[src/rtl/mdu_sequencer.sv]
// Iterative multiply/divide unit owning the HI/LO pair: shift-add multiplier and
// restoring divider, n iterations plus one sign-fixup cycle per operation.
module mdu_sequencer #(
    parameter int n = 32
) (
    input  logic         clk,
    input  logic         reset,
    input  logic         start,
    input  logic [1:0]   op,
    input  logic [n-1:0] a,
    input  logic [n-1:0] b,
    input  logic         mthi,
    input  logic         mtlo,
    input  logic [n-1:0] wd,
    output logic [n-1:0] hi,
    output logic [n-1:0] lo,
    output logic         busy,
    output logic         done,
    output logic         div_by_zero
);
    localparam int CW = (n > 1) ? $clog2(n) : 1;

    typedef enum logic [1:0] {IDLE, CALC, FIX} state_t;

    state_t         state_q;
    logic [CW-1:0]  cnt_q;
    logic           is_div_q, neg_res_q, neg_rem_q, dz_q;
    logic [n-1:0]   a_raw_q;
    logic [n-1:0]   opnd_q;          // multiplicand for mult, divisor for div
    logic [2*n-1:0] acc_q, acc_d;
    logic [n-1:0]   hi_q, lo_q;
    logic           done_q, dz_pulse_q;

    // Operand conditioning at start: magnitudes only for signed ops
    logic         signed_op, a_neg, b_neg;
    logic [n-1:0] a_abs, b_abs;
    assign signed_op = ~op[0];
    assign a_neg     = signed_op & a[n-1];
    assign b_neg     = signed_op & b[n-1];
    assign a_abs     = a_neg ? -a : a;
    assign b_abs     = b_neg ? -b : b;

    // Multiply step: accumulator {partial, multiplier}, add then shift right
    logic [n:0]     mul_sum;
    logic [2*n-1:0] mul_step;
    assign mul_sum  = {1'b0, acc_q[2*n-1:n]} + (acc_q[0] ? {1'b0, opnd_q} : {(n+1){1'b0}});
    assign mul_step = {mul_sum, acc_q[n-1:1]};

    // Divide step: accumulator {remainder, dividend/quotient}, shift left then trial subtract
    logic [n:0]     div_rem;
    logic           div_ge;
    logic [n-1:0]   div_diff;
    logic [2*n-1:0] div_step;
    assign div_rem  = {acc_q[2*n-1:n], acc_q[n-1]};
    assign div_ge   = div_rem >= {1'b0, opnd_q};
    assign div_diff = div_rem[n-1:0] - opnd_q;
    assign div_step = {(div_ge ? div_diff : div_rem[n-1:0]), acc_q[n-2:0], div_ge};

    assign acc_d = is_div_q ? div_step : mul_step;

    // Sign correction applied in FIX
    logic [2*n-1:0] prod_fix;
    logic [n-1:0]   quo_fix, rem_fix;
    assign prod_fix = neg_res_q ? -acc_q : acc_q;
    assign quo_fix  = neg_res_q ? -acc_q[n-1:0] : acc_q[n-1:0];
    assign rem_fix  = neg_rem_q ? -acc_q[2*n-1:n] : acc_q[2*n-1:n];

    always_ff @(posedge clk) begin
        if (reset) begin
            state_q    <= IDLE;
            cnt_q      <= '0;
            is_div_q   <= 1'b0;
            neg_res_q  <= 1'b0;
            neg_rem_q  <= 1'b0;
            dz_q       <= 1'b0;
            a_raw_q    <= '0;
            opnd_q     <= '0;
            acc_q      <= '0;
            hi_q       <= '0;
            lo_q       <= '0;
            done_q     <= 1'b0;
            dz_pulse_q <= 1'b0;
        end else begin
            done_q     <= 1'b0;
            dz_pulse_q <= 1'b0;
            case (state_q)
                IDLE: begin
                    if (start) begin
                        state_q   <= CALC;
                        cnt_q     <= '0;
                        is_div_q  <= op[1];
                        neg_res_q <= a_neg ^ b_neg;
                        neg_rem_q <= a_neg;
                        dz_q      <= op[1] & (b == '0);
                        a_raw_q   <= a;
                        opnd_q    <= op[1] ? b_abs : a_abs;
                        acc_q     <= {{n{1'b0}}, (op[1] ? a_abs : b_abs)};
                    end else begin
                        if (mthi) hi_q <= wd;
                        if (mtlo) lo_q <= wd;
                    end
                end
                CALC: begin
                    acc_q <= acc_d;
                    cnt_q <= cnt_q + 1'b1;
                    if (cnt_q == CW'(n - 1)) state_q <= FIX;
                end
                FIX: begin
                    state_q <= IDLE;
                    done_q  <= 1'b1;
                    if (dz_q) begin
                        hi_q       <= a_raw_q;
                        lo_q       <= '1;
                        dz_pulse_q <= 1'b1;
                    end else if (is_div_q) begin
                        hi_q <= rem_fix;
                        lo_q <= quo_fix;
                    end else begin
                        hi_q <= prod_fix[2*n-1:n];
                        lo_q <= prod_fix[n-1:0];
                    end
                end
                default: state_q <= IDLE;
            endcase
        end
    end

    assign hi          = hi_q;
    assign lo          = lo_q;
    assign busy        = (state_q != IDLE);
    assign done        = done_q;
    assign div_by_zero = dz_pulse_q;
endmodule

[config.mk]
export PLATFORM = ihp-sg13g2
export DESIGN_NAME = mdu_sequencer
export DESIGN_NICKNAME = d
export VERILOG_FILES = /design/src/rtl/mdu_sequencer.sv
export SDC_FILE = /design/constraint.sdc
export NUM_CORES = 1
export LEC_CHECK = 0
export ABC_AREA = 0
export BUFFER_PORTS_ARGS = -buffer_cell sg13g2_buf_4
export CORE_UTILIZATION = 42
export CTS_CLUSTER_SIZE = 7
export DETAILED_ROUTE_END_ITERATION = 16
export GPL_TIMING_DRIVEN = 0
export PLACE_DENSITY = 0.62
export SYNTH_ARGS = -nofsm -noshare
export SYNTH_HDL_FRONTEND = slang
export SYNTH_SLANG_ARGS = --single-unit
[constraint.sdc]
create_clock -name clk -period 2.7 [get_ports clk]
set_input_delay 0.27 -clock clk [delete_from_list [all_inputs] [get_ports clk]]
set_output_delay 0.27 -clock clk [all_outputs]
set_load 0.005 [all_outputs]
==> out/metrics.csv, run 1 <==
metric,value,unit
Residual DRC,0,
Final Hold Viols,0,
Clock Latency Late Sink,0.27,ns
H-tree depth,3,
ant diodes,0,
Max-Cap Viols,0,
FF-to-FF path depth,21,
CP required,2.82,ns
failing checks,setup timing,
fin crit share,1.023,
Pwr Total,10.13,mW
starting density of the core,0.4245,
Setup Viol. Count Final,6,
crit-path cells,"buf_16, nor2b_2, o21ai_1, a221oi_1, buf_1, nand3_1, buf_4, a221oi_1, buf_4, a21o_2, nand3_1, a221oi_1, buf_8, buf_16, buf_1, nor2_1, buf_4, buf_16, and4_1, a221oi_1, o21ai_1",
total grt overflow,0,
clock-pin slew on the worst setup and hold paths,0.03,ns
Max rail drop VDD,6.742,mV
vias in the first global route,20880,
min Tclk post-route,2.763,ns
Synth area leader,dfrbpq_1,
element type at the critical path start,flop,
routed vias/inst,6.633,
Routed wire per std cell,36.55,µm
Die Y,320.8,µm
yosys warns,1,
final RePlAce weighted congestion,0.5803,
NumNets Final,3415,
Synth cell types,43,
WL final,121100,µm
n_taps,0,
wl on Metal2,52980,µm
RSZ-0062 raised after global routing,yes,
Fin Setup TNS,-0.1639,ns
leading cell type by number of instances after synthesis,nand2_1,
Critical Path Slowest Stage Cell,a221oi_1,
fillcell total,4818,
post-place setup slack,-1.415,ns
Area Overhead vs Synth,23.77,%
CP dominant cell by count,a221oi_1,
HP Start,a[30],
worst hold-check path type,input port to flop,
Routed Antenna Nets,0,
CTS tree,built,
reg2reg start,acc_q[35]$_SDFFE_PP0P_,
Clock Sinks,205,
DP Cell Count,3207,
Worst-Margin Slew,0.4722,ns
top-area cell type share of the netlist area,0.2927,
main area contributors after synthesis,"dfrbpq_1 29%, o21ai_1 7.4%, nand2_1 7.1%",
CP peak stage delay,0.23,ns
Critical Path Start,acc_q[35]$_SDFFE_PP0P_,
GRT Util Overall,0.1511,
share of post-route cells with drive strength above 1,0.1183,
area of the multi-input gates,20620,µm²
status,finished with violations,
initial drt markers,1976,
pins over their fanout limit,0,
final worst slack,-0.06292,ns
IO Pins,170,
slew margin rel.,0.8117,
die width,320.8,µm
Mapped Area,34310,µm²
Layout Cells excl Fill,3313,
Metal4 Wirelength,11760,µm
root buffer cell,buf_16,
Max Clock Skew,0.008531,ns
syn_area_per_cell,12.89,µm²
initial antenna violation count,0,
total CTS buffers,39,
post-route cell area,42470,µm²
Leak Pwr,2629,nW
CP endpoint kind,flop,
Port Buffers,142,
via count,21980,
HPWL Detailed,100900,µm
Mapped Cells,2663,
Core ar.,80830,µm²
FMAX,0.3619,GHz
"Max FO, Critical Path",8,
post-synthesis sequential area ratio,0.2927,
placed cell areas,39290,µm²
critical path class,flop to flop,
drt first pass iters,5,
"Top FF cell, synth",dfrbpq_1,
Synth Register Bits,205,
Die ar.,102900,µm²
Worst EP arrival,2.89,ns
Metal3 Routed Length,55770,µm
first-pass GRT wire length,171600,µm
hold path depth,3,
power per cell area,238.4,nW/µm²
register area,10050,µm²
synth cell count leaders,"334 x nand2_1, 279 x o21ai_1, 254 x buf_1",
FP Rows,75,
CTS Buffer Depth,3,
max-slew violations,0,
largest net degree at the start of global routing,9,
-- cells by family after synthesis --
group           share of synthesized area
other cells                     0.0002115
compound gates                     0.1886
flops                              0.2927
buf+inv                            0.1133
xor+xnor                          0.09307
mux                               0.04336
simple gates                       0.2687
-- report_power, final --
part / internal [mW] / total (mW) / switching, mW
Combinational: 0.944 / 2.34 / 1.39
Sequential: 4.34 / 4.40 / 0.0598
Clock: 2.26 / 3.39 / 1.13
-- flip-flops by register name, summed over array words and instances (netlist names) --
name and count:
a_raw_q 32, acc_q 64, cnt_q 5, div_by_zero 1, done 1, dz_q 1, hi 32, is_div_q 1
lo 32, neg_rem_q 1, neg_res_q 1, opnd_q 32, state_q 2
-- metrics by stage --
stage,hold WS (ns),utilization
floorplan,0.2626,-
global placement,0.2876,0.4683
detailed placement,0.2912,0.4861
CTS,0.1395,0.5237
global route,0.1488,0.5254
finish,0.1893,0.5254
-- layer usage --
| metal | global-route usage | share of wire | vias up |
|---|---|---|---|
| Metal5 | 0.0005691 | 0.0048 | - |
| Metal4 | 0.01907 | 0.097 | 51 |
| Metal3 | 0.2511 | 0.46 | 1311 |
| Metal2 | 0.3434 | 0.44 | 10350 |
| Metal1 | - | - | 10270 |
-- area by class of cell --
cell class / instances / share of cell area
tie cells: 205 / 0.03503
inverters: 84 / 0.01098
repair buffers: 413 / 0.1096
flip-flops and latches: 205 / 0.2367
plain buffers: 341 / 0.07741
multi-input cells: 2023 / 0.4854
clock buffers: 42 / 0.04486
-- repair_timing --
action	4_1_cts	5_1_grt
setup buffers	57	22
setup endpoints to repair	47	48
resized for setup	121	31
pin swaps	44	39
hold buffers	0	0
-- path summary, 6_finish.rpt --
kind	slack [ns]	end
min	0.19	a_raw_q[30]$_SDFFE_PP0P_
max	-0.06	acc_q[62]$_SDFFE_PP0P_
min reg2reg	0.30	a_raw_q[8]$_SDFFE_PP0P_
max reg2reg	-0.06	acc_q[62]$_SDFFE_PP0P_
-- layout by cell type (no fill, tap or decap), types with 35 or more instances in the layout --
master and instances:
nor2_1 227, buf_4 175, nand3_1 79, dfrbpq_1 200, nor3_1 81, a21oi_1 201
a22oi_1 57, nand2b_1 78, o21ai_1 279, inv_1 79, xor2_1 72, a221oi_1 62
mux2_1 82, nor2b_1 46, buf_16 60, a21o_1 35, nand4_1 41, buf_1 477
xnor2_1 148, tiehi 205, buf_2 59, nand2_1 333
-- critical path, delay by kind of cell (launching register included) --
| family | cells | cell delay, ns |
|---|---|---|
| compound gates | 7 | 1.09 |
| buf+inv | 9 | 0.96 |
| simple gates | 5 | 0.36 |
| flops | 1 | 0.20 |
(Power assumes the default switching activity.)
==> inputs of run 2 (changes only) <==
CORE_UTILIZATION = 45   (was 42)
CTS_BUF_LIST = sg13g2_buf_4 sg13g2_buf_8   (was default)
PLACE_DENSITY = 0.66   (was 0.62)
==> run 2 against run 1 <==
Effect of this change:
- the run still ends with setup timing unresolved
- combinational power shrank 2%
- non-clock buffer count shrank 13
- global-route usage grew 0.48 points
- core utilization grew 2.5 points
- register-to-register slack lost 0.02 ns
- worst hold slack lost 0.011 ns
- count of clock-buffer cells in the layout shrank 1
- sequential share of layout area grew 0.69 points
- sequential power is essentially flat
- critical path type unchanged
- clock skew grew 0.0082 ns
==> out/metrics.csv, run 2 (same netlist as run 1, synthesis figures left out) <==
metric,value,unit,change
status,finished with violations,,
failing checks,setup timing,,
NumNets Final,3402,,-0.38%
IO Pins,170,,unchanged
Clock Sinks,205,,unchanged
total grt overflow,0,,unchanged
Max rail drop VDD,10.01,mV,+48%
DP Cell Count,3207,,unchanged
"most common cell after layout, fill and taps aside",buf_1,,
H-tree depth,3,,unchanged
most frequent cells in the layout,"457 x buf_1, 333 x nand2_1, 279 x o21ai_1",,
RSZ-0062 raised after global routing,yes,,
Fin Hold WS,0.1781,ns,-0.01120 ns
Switch Pwr,2.357,mW,-8.5%
GRT Util Overall,0.1560,,+0.004832
final RePlAce weighted congestion,0.5908,,+1.8%
CTS tree,built,,
CP endpoint kind,flop,,
Layout Cells excl Fill,3301,,-0.36%
Area Overhead vs Synth,20.23,%,
HPWL Detailed,99160,µm,-1.7%
largest register by flop count,acc_q,,
fin crit share,1.031,,+0.007807
Die ar.,96810,µm²,-5.9%
critical path class,flop to flop,,
worst hold-check path type,input port to flop,,
max-slew violations,0,,unchanged
drt first pass iters,5,,unchanged
slew margin rel.,0.8064,,-0.005235
initial antenna violation count,0,,unchanged
first-pass GRT wire length,168400,µm,-1.9%
Switching Fraction,0.2697,,+0.01520
largest net degree at the start of global routing,9,,unchanged
pins over their fanout limit,0,,unchanged
CTS Buffer Depth,3,,unchanged
Clock Power Share,0.234,,-0.101
combinational power share,0.264,,+0.033
vias in the first global route,20850,,-0.15%
Core ar.,74990,µm²,-7.2%
total CTS buffers,39,,unchanged
fillcell total,4430,,-8.1%
register share of total power,0.502,,+0.068
Final Hold Viols,0,,unchanged
Setup Viol. Count Final,21,,+15
final worst slack,-0.08400,ns,-0.02108 ns
Worst EP arrival,2.96,ns,+0.07 ns
n_taps,0,,unchanged
WL final,118900,µm,-1.8%
Leak Pwr,2313,nW,-12%
Routed wire per std cell,36.02,µm,-1.5%
Power Internal,6.379,mW,-15%
Max-Cap Viols,0,,unchanged
element type at the critical path start,flop,,
Die Y,311.1,µm,-3.0%
Worst-Margin Slew,0.4854,ns,+0.01312 ns
Routed Antenna Nets,0,,unchanged
Clock Latency Late Sink,0.30,ns,+0.03 ns
ant diodes,0,,unchanged
share of post-route cells with drive strength above 1,0.1154,,-0.002902
FMAX,0.3592,GHz,-0.76%
Port Buffers,142,,unchanged
root buffer cell,buf_8,,
routed vias/inst,6.674,,+0.61%
starting density of the core,0.4576,,+0.03310
power per cell area,211.8,nW/µm²,-11%
FP Rows,72,,-4.0%
max reg flops,64,,unchanged
Max Clock Skew,0.01670,ns,+0.008170 ns
min Tclk post-route,2.784,ns,+0.02108 ns
Residual DRC,0,,unchanged
clock-pin slew on the worst setup and hold paths,0.03,ns,about the same
CP required,2.87,ns,+0.05 ns
initial drt markers,2382,,+21%
"Max FO, Critical Path",8,,unchanged
via count,22030,,+0.25%
die width,311.1,µm,-3.0%
## run 2: cell count changes in the layout (fill, tap and decap cells not counted), moves of 2 or more
| cell | previous run | this run |
|---|---|---|
| nor2_2 | 8 | 6 |
| buf_8 | 25 | 66 |
| buf_1 | 477 | 457 |
| a21oi_2 | 13 | 9 |
| a21oi_1 | 201 | 205 |
| nor2_1 | 227 | 229 |
| buf_4 | 175 | 177 |
| nor3_1 | 81 | 92 |
| nor3_2 | 17 | 6 |
| buf_16 | 60 | 15 |
| inv_1 | 79 | 81 |
| buf_2 | 59 | 67 |
## run 2: layout make-up
type	count	area, µm²	area share
clock inverters	2	16.33	0.0003958
inverters	84	464.5	0.01126
multi-input cells	2023	20500	0.4970
tie cells	205	1488	0.03606
plain buffers	343	3286	0.07965
flip-flops and latches	205	10050	0.2436
repair buffers	398	4478	0.1085
clock buffers	41	967.1	0.02344
## run 2: worst max-delay path, stage by stage, from the launching register on
cell and delay [ns]:
dfrbpq_1 0.17, buf_2 0.10, nor2b_2 0.14, nand3_1 0.16, buf_4 0.12, nand4_1 0.08
nand3_1 0.09, buf_4 0.11, a221oi_1 0.23, buf_4 0.18, a21o_2 0.13, nand3_1 0.08
buf_4 0.09, a221oi_1 0.20, buf_8 0.13, buf_16 0.08, buf_8 0.09, buf_16 0.08
nor3_1 0.05, xnor2_1 0.13, a21oi_2 0.09, a21o_1 0.13
## run 2: timing repair
| action | in CTS | in global routing |
|---|---|---|
| setup endpoints to repair | 41 | 53 |
| resized for setup | 86 | 38 |
| setup buffers | 31 | 28 |
| pin swaps | 16 | 35 |
| hold buffers | 0 | 0 |
## run 2: metal layers
metal	global-route usage	wire length [µm]	part of all wire
Metal2	0.3509	50670	0.43
Metal3	0.2630	55420	0.47
Metal4	0.01750	12040	0.10
Metal5	0.001795	751	0.0063
## run 2: worst paths after layout
kind | startpoint | end | slack [ns] | cells past startpoint
setup / recovery | opnd_q[0]$_SDFFE_PP0P_ | acc_q[34]$_SDFFE_PP0P_ | -0.08 | 21
hold / removal | a[22] | a_raw_q[22]$_SDFFE_PP0P_ | 0.18 | 3
setup reg to reg | opnd_q[0]$_SDFFE_PP0P_ | acc_q[34]$_SDFFE_PP0P_ | -0.08 | 21
hold reg to reg | a_raw_q[18]$_SDFFE_PP0P_ | a_raw_q[18]$_SDFFE_PP0P_ | 0.30 | 2
## run 2: power groups by stage
stage | Sequential (mW) | Combinational, mW | Clock (mW)
after floorplan | 4.40 | 1.30 | 0
after global placement | 4.42 | 1.95 | 0
after detailed placement | 4.42 | 2.09 | 0
after CTS | 4.38 | 2.18 | 2.03
after global routing | 4.39 | 2.45 | 2.17
final | 4.39 | 2.30 | 2.05
## run 2: through the flow
stage	worst slack [ns]	area, µm²	util	setup TNS (ns)	total power, mW
4_1_cts	-0.04264	40870	0.5451	-0.08812	8.592
5_1_grt	-0.1958	41250	0.5502	-4.102	9.016
6_report	-0.08400	41250	0.5502	-0.7258	8.739
3_5_place_dp	-1.223	39290	0.5240	-37.90	6.512
2_1_floorplan	0.4353	35790	-	0	5.704
3_3_place_gp	-0.1568	37860	0.5048	-2.417	6.369
==> inputs of run 3 (changes only) <==
GPL_TIMING_DRIVEN = default   (was 0)
==> run 3 against run 2 <==
Effect of this change:
- the run now ends clean
- critical path depth shrank 6
- die area unchanged
- sequential power grew 2%
- register-to-register slack gained 0.23 ns
- first-iteration DRC count is 35% lower
- fmax up 9.0%
- core utilization decreased by 4.0 points
- count of clock-buffer cells in the layout is the same
- flip-flop and latch count unchanged
- setup slack better by 0.23 ns
- total power shrank 4.5%
==> out/metrics.csv, run 3 (same netlist as run 1, synthesis figures left out) <==
metric,value,unit,change
Area Overhead vs Synth,11.58,%,
final RePlAce weighted congestion,0.5835,,-1.2%
CP required,2.88,ns,about the same
Max rail drop VDD,6.461,mV,-35%
Final Hold Viols,0,,unchanged
vias in the first global route,19510,,-6.4%
slew margin rel.,0.7323,,-0.07416
pins over their fanout limit,0,,unchanged
HPWL Detailed,84010,µm,-15%
CP endpoint kind,flop,,
initial antenna violation count,0,,unchanged
routed vias/inst,6.665,,-0.13%
total CTS buffers,39,,unchanged
max-slew violations,0,,unchanged
most frequent cells in the layout,"334 x nand2_1, 303 x buf_1, 279 x o21ai_1",,
FF-to-FF End,acc_q[63]$_SDFFE_PP0P_,,
FP Rows,72,,unchanged
Routed Antenna Nets,0,,unchanged
Critical Path Slowest Stage Cell,dfrbpq_1,,
Clock Power Share,0.245,,+0.011
CTS Buffer Depth,3,,unchanged
post-layout util,0.5106,,-0.03956
Residual DRC,0,,unchanged
flop2flop setup slack,0.15,ns,+0.23 ns
Clock Latency Late Sink,0.31,ns,about the same
H-tree depth,3,,unchanged
register share of total power,0.537,,+0.035
Core ar.,74990,µm²,unchanged
fin crit share,0.9456,,-0.08552
initial drt markers,1552,,-35%
WL final,100000,µm,-16%
"Max FO, Critical Path",8,,unchanged
critical path class,flop to flop,,
"most common cell after layout, fill and taps aside",nand2_1,,
Layout Cells excl Fill,3058,,-7.4%
drt first pass iters,5,,unchanged
worst hold-check path type,input port to flop,,
Routed wire per std cell,32.71,µm,-9.2%
combinational power share,0.219,,-0.045
die width,311.1,µm,unchanged
Max-Cap Viols,0,,unchanged
largest register by flop count,acc_q,,
post-place setup slack,0.02116,ns,+1.244 ns
CTS tree,built,,
power per cell area,217.9,nW/µm²,+2.9%
Power Internal,6.181,mW,-3.1%
Critical Path End,acc_q[63]$_SDFFE_PP0P_,,
Fin Setup TNS,0,ns,+0.7258 ns
starting density of the core,0.4576,,unchanged
NumNets Final,3158,,-7.2%
n_taps,0,,unchanged
ant diodes,0,,unchanged
Metal3 Routed Length,46720,µm,-16%
min Tclk post-route,2.553,ns,-0.2309 ns
CP dominant cell by count,o21ai_1,,
CP peak stage delay,0.28,ns,+0.05 ns
Port Buffers,169,,+19%
IO Pins,170,,unchanged
FF-to-FF path depth,15,,-29%
GRT Util Overall,0.1313,,-0.02465
DP Cell Count,3000,,-6.5%
Die ar.,96810,µm²,unchanged
Critical Path Start,acc_q[0]$_SDFFE_PP0P_,,
element type at the critical path start,flop,,
wl on Metal2,45380,µm,-10%
hold buffer count at CTS,0,,unchanged
status,"complete, no violations",,
total grt overflow,0,,unchanged
first-pass GRT wire length,146300,µm,-13%
largest net degree at the start of global routing,9,,unchanged
Leak Pwr,2459,nW,+6.3%
Metal4 Wirelength,7603,µm,-37%
reg2reg start,acc_q[0]$_SDFFE_PP0P_,,
final worst slack,0.1469,ns,+0.2309 ns
clock-pin slew on the worst setup and hold paths,0.04,ns,about the same
crit-path cells,"buf_8, buf_2, buf_1, nand3_1, nand4_1, or3_1, nor4_1, buf_4, o21ai_1, a21oi_1, o21ai_1, o21ai_1, a221oi_1, or4_1, o21ai_1",,
FMAX,0.3917,GHz,+9.0%
Max Clock Skew,0.02374,ns,+0.007037 ns
Worst EP arrival,2.73,ns,-0.23 ns
Die Y,311.1,µm,unchanged
max reg flops,64,,unchanged
share of post-route cells with drive strength above 1,0.08698,,-0.02843
via count,20380,,-7.5%
root buffer cell,buf_8,,
Switching Fraction,0.2589,,-0.01085
Worst-Margin Slew,0.6713,ns,+0.1859 ns
Switch Pwr,2.160,mW,-8.4%
Setup Viol. Count Final,0,,-100%
Clock Sinks,205,,unchanged
RSZ-0062 raised after global routing,no,,
-- run 3: critical path, delay by kind of cell (launching register included) --
kind / cells / cell delay [ns]
AND/OR/NAND/NOR: 5 / 0.93
AO/OA/AOI/OAI: 6 / 0.68
flip-flops: 1 / 0.28
buffers and inverters: 4 / 0.53
-- run 3: worst min path at each step --
stage,start,end,slack (ns),depth (start not counted)
2_1_floorplan,a_raw_q[24]$_SDFFE_PP0P_,hi[24]$_SDFFE_PP0P_,0.26,2
3_3_place_gp,a_raw_q[26]$_SDFFE_PP0P_,a_raw_q[26]$_SDFFE_PP0P_,0.29,2
3_5_place_dp,a_raw_q[27]$_SDFFE_PP0P_,a_raw_q[27]$_SDFFE_PP0P_,0.29,2
4_1_cts,a[22],a_raw_q[22]$_SDFFE_PP0P_,0.14,3
5_1_grt,a[22],a_raw_q[22]$_SDFFE_PP0P_,0.13,3
6_report,a[7],a_raw_q[7]$_SDFFE_PP0P_,0.17,3
-- run 3: area by class of cell --
type,instances,area [µm²]
timing repair buffer,497,4933
clock buffer,41,967.1
sequential,205,10040
inverter,84,460.9
multi-input combinational,2023,20380
clock inverter,3,19.96
tie,205,1488
fill,4530,36700
-- run 3: what timing repair did --
action	CTS	global route
gates resized for setup	0	1
setup buffers	1	13
setup endpoints to repair	1	22
pin swaps	1	10
-- run 3: stage by stage --
step,power (mW),hold WS (ns),area [µm²]
finish,8.343,0.1653,38290
global route,8.631,0.1287,38290
detailed placement,6.284,0.2919,37200
CTS,8.284,0.1390,38190
floorplan,5.704,0.2626,35790
global placement,6.257,0.2880,37200
-- run 3: metal layers --
layer,vias to the layer above,part of all wire,track usage
Metal5,-,0.0031,0
Metal1,9746,-,-
Metal2,9510,0.45,0.3064
Metal4,30,0.076,0.005732
Metal3,1095,0.47,0.2214
-- run 3: power groups by stage --
stage | Clock (mW) | Sequential (mW) | Combinational (mW)
final | 2.04 | 4.48 | 1.82
after global routing | 2.16 | 4.49 | 1.98
after CTS | 2.03 | 4.48 | 1.78
after detailed placement | 0 | 4.52 | 1.77
after global placement | 0 | 4.51 | 1.75
after floorplan | 0 | 4.40 | 1.30
